`config.mk`:
```
export PLATFORM = ihp-sg13g2
export DESIGN_NAME = logic_gate_pipe
export DESIGN_NICKNAME = d
export VERILOG_FILES = /design/src/rtl/logic_gate_pkg.sv /design/src/rtl/logic_gate_pipe_fifo2.sv /design/src/rtl/logic_gate_pipe.sv
export SDC_FILE = /design/constraint.sdc
export NUM_CORES = 1
export LEC_CHECK = 0
export BUFFER_PORTS_ARGS = -buffer_cell sg13g2_buf_2
export CORE_UTILIZATION = 55
export DETAILED_ROUTE_END_ITERATION = 12
export GPL_TIMING_DRIVEN = 0
export PLACE_DENSITY_LB_ADDON = 0.05
export SLEW_MARGIN = 40
export SYNTH_ARGS = -nofsm -noshare
export SYNTH_HDL_FRONTEND = slang
export SYNTH_SLANG_ARGS = --single-unit
```
`constraint.sdc`:
```
create_clock -name clk -period 1.3 [get_ports clk]
set_clock_uncertainty 0.1 [all_clocks]
set_input_delay 0.195 -clock clk [delete_from_list [all_inputs] [get_ports clk]]
set_output_delay 0.195 -clock clk [all_outputs]
set_load 0.02 [all_outputs]
```
`src/rtl/logic_gate_pkg.sv`:
```
// Shared types and sizing constants for the logic_gate_pipe datapath.
package logic_gate_pkg;

  typedef enum logic [1:0] {
    GATE_AND  = 2'b00,
    GATE_OR   = 2'b01,
    GATE_XOR  = 2'b10,
    GATE_NAND = 2'b11
  } gate_op_e;

  localparam int unsigned GATE_FIFO_DEPTH = 2;
  localparam int unsigned GATE_CNT_W      = 16;

endpackage : logic_gate_pkg

```
`src/rtl/logic_gate_pipe_fifo2.sv`:
```
// gate_fifo2: two-entry synchronous FIFO with registered valid/ready flags.
// ready only depends on registered occupancy, so there is no path from pop.
module gate_fifo2
  import logic_gate_pkg::*;
#(
  parameter int unsigned W = 9
) (
  input  logic         clk,
  input  logic         rst_n,
  input  logic         push,
  input  logic [W-1:0] wdata,
  input  logic         pop,
  output logic [W-1:0] rdata,
  output logic         valid,
  output logic         ready
);

  localparam int unsigned PTR_W = (GATE_FIFO_DEPTH > 1) ? $clog2(GATE_FIFO_DEPTH) : 1;
  localparam int unsigned CNT_W = $clog2(GATE_FIFO_DEPTH + 1);

  logic [W-1:0]     mem [GATE_FIFO_DEPTH];
  logic [PTR_W-1:0] wr_ptr;
  logic [PTR_W-1:0] rd_ptr;
  logic [CNT_W-1:0] count;
  logic [CNT_W-1:0] count_nxt;
  logic             do_push;
  logic             do_pop;

  // Qualify requests against the registered flags and compute next occupancy.
  always_comb begin
    do_push   = push & ready;
    do_pop    = pop & valid;
    count_nxt = count + CNT_W'(do_push) - CNT_W'(do_pop);
  end

  // Storage, pointers, occupancy and registered status flags.
  always_ff @(posedge clk or negedge rst_n) begin
    if (!rst_n) begin
      for (int i = 0; i < int'(GATE_FIFO_DEPTH); i++) begin
        mem[i] <= '0;
      end
      wr_ptr <= '0;
      rd_ptr <= '0;
      count  <= '0;
      valid  <= 1'b0;
      ready  <= 1'b0;
    end else begin
      if (do_push) begin
        mem[wr_ptr] <= wdata;
        wr_ptr      <= wr_ptr + PTR_W'(1);
      end
      if (do_pop) begin
        rd_ptr <= rd_ptr + PTR_W'(1);
      end
      count <= count_nxt;
      valid <= (count_nxt != '0);
      ready <= (count_nxt != CNT_W'(GATE_FIFO_DEPTH));
    end
  end

  // Head entry is always presented; consumers qualify it with valid.
  assign rdata = mem[rd_ptr];

endmodule : gate_fifo2

```
`src/rtl/logic_gate_pipe.sv`:
```
// logic_gate_pipe: NUM_IN-operand bitwise AND/OR/XOR/NAND with a 2-entry
// valid/ready output FIFO. Optional accept counter under GATE_PIPE_STATS_EN.
module logic_gate_pipe
  import logic_gate_pkg::*;
#(
  parameter int unsigned WIDTH  = 8,
  parameter int unsigned NUM_IN = 2
) (
  input  logic                    clk,
  input  logic                    rst_n,
  input  logic                    in_valid,
  output logic                    in_ready,
  input  logic [NUM_IN*WIDTH-1:0] in_data,
  input  logic [1:0]              in_op,
  output logic                    out_valid,
  input  logic                    out_ready,
  output logic [WIDTH-1:0]        out_data,
  output logic                    out_zero
`ifdef GATE_PIPE_STATS_EN
  ,
  input  logic                    stats_clr,
  output logic [GATE_CNT_W-1:0]   acc_count
`endif
);

  logic [WIDTH-1:0] all_and;
  logic [WIDTH-1:0] any_or;
  logic [WIDTH-1:0] par_xor;
  logic [WIDTH-1:0] result;
  logic [WIDTH:0]   head;

  // Per-bit reduction across all operands, then select by op.
  always_comb begin
    all_and = '1;
    any_or  = '0;
    par_xor = '0;
    for (int unsigned k = 0; k < NUM_IN; k++) begin
      all_and = all_and & in_data[k*WIDTH +: WIDTH];
      any_or  = any_or  | in_data[k*WIDTH +: WIDTH];
      par_xor = par_xor ^ in_data[k*WIDTH +: WIDTH];
    end
    case (gate_op_e'(in_op))
      GATE_AND:  result = all_and;
      GATE_OR:   result = any_or;
      GATE_XOR:  result = par_xor;
      GATE_NAND: result = ~all_and;
      default:   result = all_and;
    endcase
  end

  // Result and its zero flag travel together through the FIFO.
  gate_fifo2 #(
    .W (WIDTH + 1)
  ) u_fifo (
    .clk   (clk),
    .rst_n (rst_n),
    .push  (in_valid),
    .wdata ({(result == '0), result}),
    .pop   (out_ready),
    .rdata (head),
    .valid (out_valid),
    .ready (in_ready)
  );

  assign out_data = head[WIDTH-1:0];
  assign out_zero = head[WIDTH];

`ifdef GATE_PIPE_STATS_EN
  // Saturating accept counter; clear has priority over a same-cycle accept.
  always_ff @(posedge clk or negedge rst_n) begin
    if (!rst_n) begin
      acc_count <= '0;
    end else if (stats_clr) begin
      acc_count <= '0;
    end else if (in_valid && in_ready && (acc_count != {GATE_CNT_W{1'b1}})) begin
      acc_count <= acc_count + GATE_CNT_W'(1);
    end
  end
`endif

endmodule : logic_gate_pipe

```
==> results of run 1 <==
==> worst max-delay path by stage <==
stage	startpoint	to	depth (start not counted)
after floorplan	in_op[0]	u_fifo.mem[8]$_DFFE_PN0P_	8
after detailed placement	in_op[1]	u_fifo.mem[8]$_DFFE_PN0P_	8
final	in_op[0]	u_fifo.mem[8]$_DFFE_PN0P_	10
after CTS	in_op[1]	u_fifo.mem[8]$_DFFE_PN0P_	8
after global routing	u_fifo.rd_ptr$_DFFE_PN0P_	out_data[4]	4
after global placement	in_op[1]	u_fifo.mem[8]$_DFFE_PN0P_	6
==> cell usage after synthesis (all sizes together) (2+ instances only) <==
library cell / number
nor2b: 3
a21oi: 20
a21o: 4
or2: 2
and2: 6
a221oi: 4
xnor2: 4
nor3: 9
nor4: 7
mux2: 27
dfrbpq: 24
nor2: 24
nand2: 15
inv: 2
a22oi: 6
o21ai: 6
buf: 7
==> flip-flops by register name (all words and copies together), names as in the netlist <==
signal         flops
u_fifo.valid       1
u_fifo.mem        18
u_fifo.count       2
u_fifo.ready       1
u_fifo.rd_ptr      1
u_fifo.wr_ptr      1
==> worst min-delay path: cells and delay by family <==
kind | cells | cell delay, ns
xor gates and xnor gates | 1 | 0.07
and+or+nand+nor | 1 | 0.07
buffers and inverters | 1 | 0.06
==> logic make-up after synthesis <==
group                  after synthesis  share of synthesized area
AND/OR/NAND/NOR                     71                     0.2161
AO/OA/AOI/OAI                       40                     0.1464
multiplexers                        27                     0.1726
flip-flops                          24                     0.4144
buffers and inverters                9                    0.03005
XOR/XNOR                             4                    0.02046
==> metrics by stage <==
| step | hold WS, ns | utilization | TNS, ns |
|---|---|---|---|
| 2_1_floorplan | 0.1623 | - | 0 |
| 3_3_place_gp | 0.1731 | 0.6409 | -0.1551 |
| 3_5_place_dp | 0.1817 | 0.6603 | -3.290 |
| 4_1_cts | 0.1285 | 0.6786 | 0 |
| 5_1_grt | 0.1424 | 0.6838 | 0 |
| 6_report | 0.1359 | 0.6838 | 0 |
==> area by class of cell <==
type                            count  share of cell area
Multi-Input combinational cell    142              0.4738
Sequential cell                    24              0.3533
Timing Repair Buffer               44              0.1243
Buffer                              7             0.02345
Clock buffer                        5             0.02181
Inverter                            2            0.003272
==> where the power goes <==
| group | switching, mW | internal, mW |
|---|---|---|
| clock network | 0.144 | 0.142 |
| registers | 0.132 | 1.45 |
| logic | 0.469 | 0.558 |
==> per-layer routing <==
metal | global-route usage | wire length (microns) | up-vias
Metal1 | - | - | 754
Metal3 | 0.1085 | 2416 | 26
Metal2 | 0.1863 | 3135 | 673
Metal5 | 0 | 0 | -
Metal4 | 0 | 95 | 0
==> repair_timing <==
item,CTS,global route
pin swaps,1,1
resized for setup,7,6
setup endpoints to repair,16,4
hold endpoints to repair,0,0
==> flow_summary.json, run 1 <==
{
  "outcome": "finished clean",
  "drtAntennaViolNets": 0,
  "synth_seq_area_share": 0.4144,
  "report.final.slew_viol_count": 0,
  "setup_repair_after_global_routing_missed_its_margin": "no",
  "synth_seq_cells": 24,
  "die_span_x_microns": 106.8,
  "power_density_nw_per_um2": 871.2,
  "worst_slack_ns": 0.06475,
  "synth.top_cells.by_area": "sg13g2_dfrbpq_1 (41%), sg13g2_mux2_1 (17%), sg13g2_a21oi_1 (6.1%)",
  "hold_buffers": 0,
  "critPathMaxStageDelay_ns": 0.21,
  "clkLatencyLatePin_ns": 0.18,
  "crit_chain": "buf_8 > buf_4 > or2_1 > buf_4 > buf_4 > a21o_1 > a21oi_1 > a221oi_1 > nor4_2 > mux2_1",
  "dp_hpwl_microns": 4571,
  "worst_r2r_path_depth": 4,
  "cp.buffers_inverters": 4,
  "dieArea_sq_um": 11410,
  "finalSetupViolations": 0,
  "gp_congestion": 0.4720,
  "chipHeight_microns": 106.8,
  "clkTransAtPathRegs_ns": 0.04,
  "pre_cts_slack_ns": -0.3015,
  "sort_of_element_at_the_start_of_the_critical_path": "primary input",
  "fillers": 258,
  "totalPowerFinal_mw": 2.899,
  "number_of_h_tree_levels": 2,
  "maximum_number_of_pins_on_one_net_before_global_route_repair": 9,
  "layout.cells.most_common": "sg13g2_buf_2",
  "top_level_ports": 33,
  "yosysUniqueCellTypes": 27,
  "synthesis.area_sq_um": 2838,
  "n_antenna_cell": 0,
  "grt_pass1_vias": 1447,
  "setup.reg_to_reg.worst_slack_ns": 0.19,
  "share_of_final_layout_standard_cells_stronger_than_drive_strength_1": 0.2188,
  "grt_first_pass_wirelength_microns": 8992,
  "worst_ep_arrival_time_ns": 1.20,
  "grt_util_all_layers": 0.07132,
  "fp-row-count": 18,
  "yosysWarnings": 1,
  "yosysTopAreaCell": "sg13g2_dfrbpq_1",
  "drt_pass1_iterations": 4,
  "nNetsFinal": 248,
  "taps": 0,
  "timing.critical_path.slowest_stage_cell": "sg13g2_nor4_2",
  "crit-reg2reg-capture": "u_fifo.mem[13]$_DFFE_PN0P_",
  "cts_max_path_buffers": 2,
  "io_buffer_count": 31,
  "min_delay_worst_endpoint": "u_fifo.rd_ptr$_DFFE_PN0P_",
  "grt_antenna_before_repair": 0,
  "worstHoldPathCells": 3,
  "fmax_mhz": 809.6,
  "placeableCoreArea_sq_um": 4866,
  "layout_common_cells": "sg13g2_buf_2 (34), sg13g2_mux2_1 (27), sg13g2_dfrbpq_1 (24)",
  "grt_remaining_overflow": 0,
  "worst_path_most_repeated_cell": "sg13g2_buf_4",
  "cts_num_sinks": 24,
  "holdCritStartpoint": "out_ready",
  "cts_inserted_buffers": 5,
  "tightest_slew_ns": 0.2345,
  "vdd.ir_drop.worst_v": 0.01133,
  "cap_violations": 0,
  "crit_fanout": 8,
  "placed_cells_incl_taps": 219,
  "cts_setup_buffers": 0,
  "final_area_sq_um": 3328,
  "timing.slew.headroom": 0.9065,
  "final-seq-area_sq_um": 1176,
  "placedInstanceArea_sq_um": 3213,
  "drv_fanout": 0,
  "layoutNonFillerInstCount": 224,
  "final.min_clock_period_ns": 1.235,
  "post-synth-top-area-fraction": 0.4144,
  "cp-end-kind": "register",
  "worstReg2RegStart": "u_fifo.ready$_DFF_PN0_",
  "timing.critical_path.required_ns": 1.27,
  "postSynth.topFlopCell": "sg13g2_dfrbpq_1",
  "timing.final.crit_share": 0.9502,
  "post_synth_inst_count": 175,
  "critical_path.top_delay_family": "buffers and inverters",
  "hold_violations": 0,
  "power_leakage_nw": 112.8,
  "vias": 1453,
  "combined_area_of_the_multi_input_logic_cells_sq_um": 1577,
  "post_drt_via_cell_ratio": 6.487,
  "setup.worst_path.class": "primary input to register",
  "postSynthAreaPerCell_sq_um": 16.22,
  "syn2layout_area_growth_pct": 17.26,
  "initialDrtViolationCount": 43,
  "initial_core_util": 0.5831,
  "clock_tree_from_tritoncts": "done",
  "route.detailed.drc": 0,
  "syn_nets": 197,
  "clock_tree.root_cell": "sg13g2_buf_4",
  "routed_wl_microns": 5647,
  "min-delay-path-class": "primary input to register",
  "wl_per_cell_microns": 25.21
}
Note: power is estimated with default switching activity, not from simulation.
==> run 2, diff against run 1 <==
--- a/config.mk
+++ b/config.mk
@@ -6,7 +6,7 @@
 export NUM_CORES = 1
 export LEC_CHECK = 0
 export BUFFER_PORTS_ARGS = -buffer_cell sg13g2_buf_2
-export CORE_UTILIZATION = 55
+export CORE_UTILIZATION = 56
 export DETAILED_ROUTE_END_ITERATION = 12
 export GPL_TIMING_DRIVEN = 0
 export PLACE_DENSITY_LB_ADDON = 0.05
==> run 2 against run 1 <==
Effect of this change: cell count is 0.45% lower; sequential cell count stayed put; first-iteration DRC count is 77% higher; count of clock-buffer cells in the layout stayed put; highest routed layer unchanged; worst hold slack better by 0.021 ns; routed wire length is 5.5% lower; clock power hardly changed; die area is 1.2% lower; worst setup slack better by 0.0083 ns; maximum frequency is 0.68% higher; largest power group unchanged; utilization is 0.44 points higher.
==> flow_summary.json, run 2 (same netlist as run 1, synthesis figures left out) <==
{
  "switching_power_uw": 740.1,
  "worst_r2r_path_depth": 4,
  "sort_of_element_at_the_start_of_the_critical_path": "primary input",
  "timing.slew.headroom": 0.9069,
  "report.final.slew_viol_count": 0,
  "final.min_clock_period_ns": 1.227,
  "placedInstanceArea_sq_um": 3206,
  "timing.final.crit_share": 0.9438,
  "layout.cells.most_common": "sg13g2_buf_2",
  "grt_first_pass_wirelength_microns": 8733,
  "syn2layout_area_growth_pct": 16.43,
  "initial_core_util": 0.5911,
  "metal3_length_microns": 2196,
  "layout_common_cells": "sg13g2_buf_2 (33), sg13g2_mux2_1 (27), sg13g2_dfrbpq_1 (24)",
  "timing.critical_path.required_ns": 1.27,
  "chipHeight_microns": 106.2,
  "cap_violations": 0,
  "layoutNonFillerInstCount": 223,
  "grt_remaining_overflow": 0,
  "drtAntennaViolNets": 0,
  "power.clock.fraction": 0.099,
  "timing.critical_path.slowest_stage_cell": "sg13g2_nor4_2",
  "finalSetupViolations": 0,
  "drt_pass1_iterations": 4,
  "fmax_mhz": 815.0,
  "routed_wl_microns": 5338,
  "power.internal_mw": 2.151,
  "worst_path_most_repeated_cell": "sg13g2_buf_2",
  "power_density_nw_per_um2": 874.9,
  "setup.worst_path.class": "primary input to register",
  "cts_max_path_buffers": 2,
  "number_of_h_tree_levels": 2,
  "reg.largest.list": "u_fifo.mem: 18 flops, u_fifo.count: 2 flops",
  "clock_tree.root_cell": "sg13g2_buf_4",
  "hold_buffers": 0,
  "worstHoldPathCells": 3,
  "route.detailed.drc": 0,
  "share_of_final_layout_standard_cells_stronger_than_drive_strength_1": 0.2063,
  "placeableCoreArea_sq_um": 4801,
  "final_area_sq_um": 3304,
  "maximum_number_of_pins_on_one_net_before_global_route_repair": 9,
  "io_buffer_count": 31,
  "power.switching_fraction": 0.2560,
  "placed_cells_incl_taps": 218,
  "clkTransAtPathRegs_ns": 0.04,
  "top_level_ports": 33,
  "grt_pass1_vias": 1406,
  "critPathMaxStageDelay_ns": 0.16,
  "cp.buffers_inverters": 4,
  "crit_chain": "buf_8 > buf_2 > or2_1 > buf_4 > buf_2 > a21o_1 > a21oi_1 > a221oi_1 > nor4_2 > mux2_1",
  "largest_reg_flops": 18,
  "crit_fanout": 8,
  "power_leakage_nw": 114.6,
  "clkLatencyLatePin_ns": 0.19,
  "min_delay_worst_endpoint": "u_fifo.rd_ptr$_DFFE_PN0P_",
  "tightest_slew_ns": 0.2335,
  "outcome": "finished clean",
  "grt_util_all_layers": 0.06970,
  "post_drt_via_cell_ratio": 6.466,
  "die_span_x_microns": 106.2,
  "comb_power_share": 0.353,
  "gp_congestion": 0.4707,
  "vdd.ir_drop.worst_v": 0.006929,
  "register_with_the_highest_flop_count": "u_fifo.mem",
  "worst_ep_arrival_time_ns": 1.20,
  "cts_num_sinks": 24,
  "vias": 1442,
  "setup_repair_after_global_routing_missed_its_margin": "no",
  "total_routed_wire_length_on_the_metal2_layer_microns": 2943,
  "crit-reg2reg-capture": "u_fifo.mem[15]$_DFFE_PN0P_",
  "drv_fanout": 0,
  "routed-wl-metal4_microns": 198,
  "cts_inserted_buffers": 5,
  "clock_tree_from_tritoncts": "done",
  "power.share.sequential": 0.548,
  "dp_hpwl_microns": 4335,
  "min-delay-path-class": "primary input to register",
  "holdCritStartpoint": "out_ready",
  "grt_antenna_before_repair": 0,
  "taps": 0,
  "setup.reg_to_reg.worst_slack_ns": 0.18,
  "worstReg2RegStart": "u_fifo.ready$_DFF_PN0_",
  "fp-row-count": 18,
  "cp-end-kind": "register",
  "nNetsFinal": 247,
  "dieArea_sq_um": 11280,
  "n_antenna_cell": 0,
  "hold_violations": 0,
  "critical_path.top_delay_family": "buffers and inverters",
  "wl_per_cell_microns": 23.94,
  "initialDrtViolationCount": 76
}
-- run 2: changes by cell type in the layout (fill, tap and decap cells not counted), sizes merged --
cell and change:
buf -1
-- run 2: repair_timing --
action,CTS,global route
setup buffers,0,0
gates resized for setup,3,5
pin swaps,0,1
setup endpoints to repair,9,12
-- run 2: layout make-up --
type,count,area [sq um]
multi-input combinational,142,1577
fill,226,1497
sequential,24,1176
timing repair buffer,43,393.7
buffer,7,74.39
clock buffer,5,72.58
inverter,2,10.89
-- run 2: per-stage QoR --
stage          setup TNS, ns  utilization  hold slack (ns)  setup slack (ns)  power [mW]
3_5_place_dp          -2.440       0.6678           0.1810           -0.2412       2.606
4_1_cts                    0       0.6841           0.1539          0.003962       2.906
2_1_floorplan              0            -           0.1623            0.1547       2.265
5_1_grt                    0       0.6882           0.1752          0.009043       3.045
3_3_place_gp         -0.1196       0.6497           0.1742          -0.05892       2.545
6_report                   0       0.6882           0.1573           0.07305       2.891
-- run 2: how the worst max path moves through the flow --
stage               startpoint                   endpoint  slack [ns]  depth (start not counted)
finish                in_op[0]  u_fifo.mem[8]$_DFFE_PN0P_        0.07                         10
global route          in_op[1]  u_fifo.mem[8]$_DFFE_PN0P_       0.009                          8
CTS                   in_op[0]  u_fifo.mem[8]$_DFFE_PN0P_       0.004                         10
detailed placement    in_op[0]  u_fifo.mem[8]$_DFFE_PN0P_       -0.24                         10
global placement      in_op[1]  u_fifo.mem[8]$_DFFE_PN0P_       -0.06                          6
floorplan             in_op[0]  u_fifo.mem[8]$_DFFE_PN0P_        0.15                          8
-- run 2: worst min-delay path: stages --
cell,delay (ns)
sg13g2_buf_2,0.06
sg13g2_nand2_1,0.08
sg13g2_xnor2_1,0.08
-- run 2: power groups by stage --
stage                     Clock, mW  Combinational, mW  Sequential, mW
after floorplan                   0              0.693            1.57
after global placement            0              0.965            1.58
after detailed placement          0               1.01            1.60
after CTS                     0.295               1.03            1.58
after global routing          0.321               1.11            1.61
final                         0.287               1.02            1.58
-- run 2: metal layers --
metal   global-route usage  part of all wire
Metal5                   0                 0
Metal4                   0             0.037
Metal3              0.1058              0.41
Metal2              0.1822              0.55
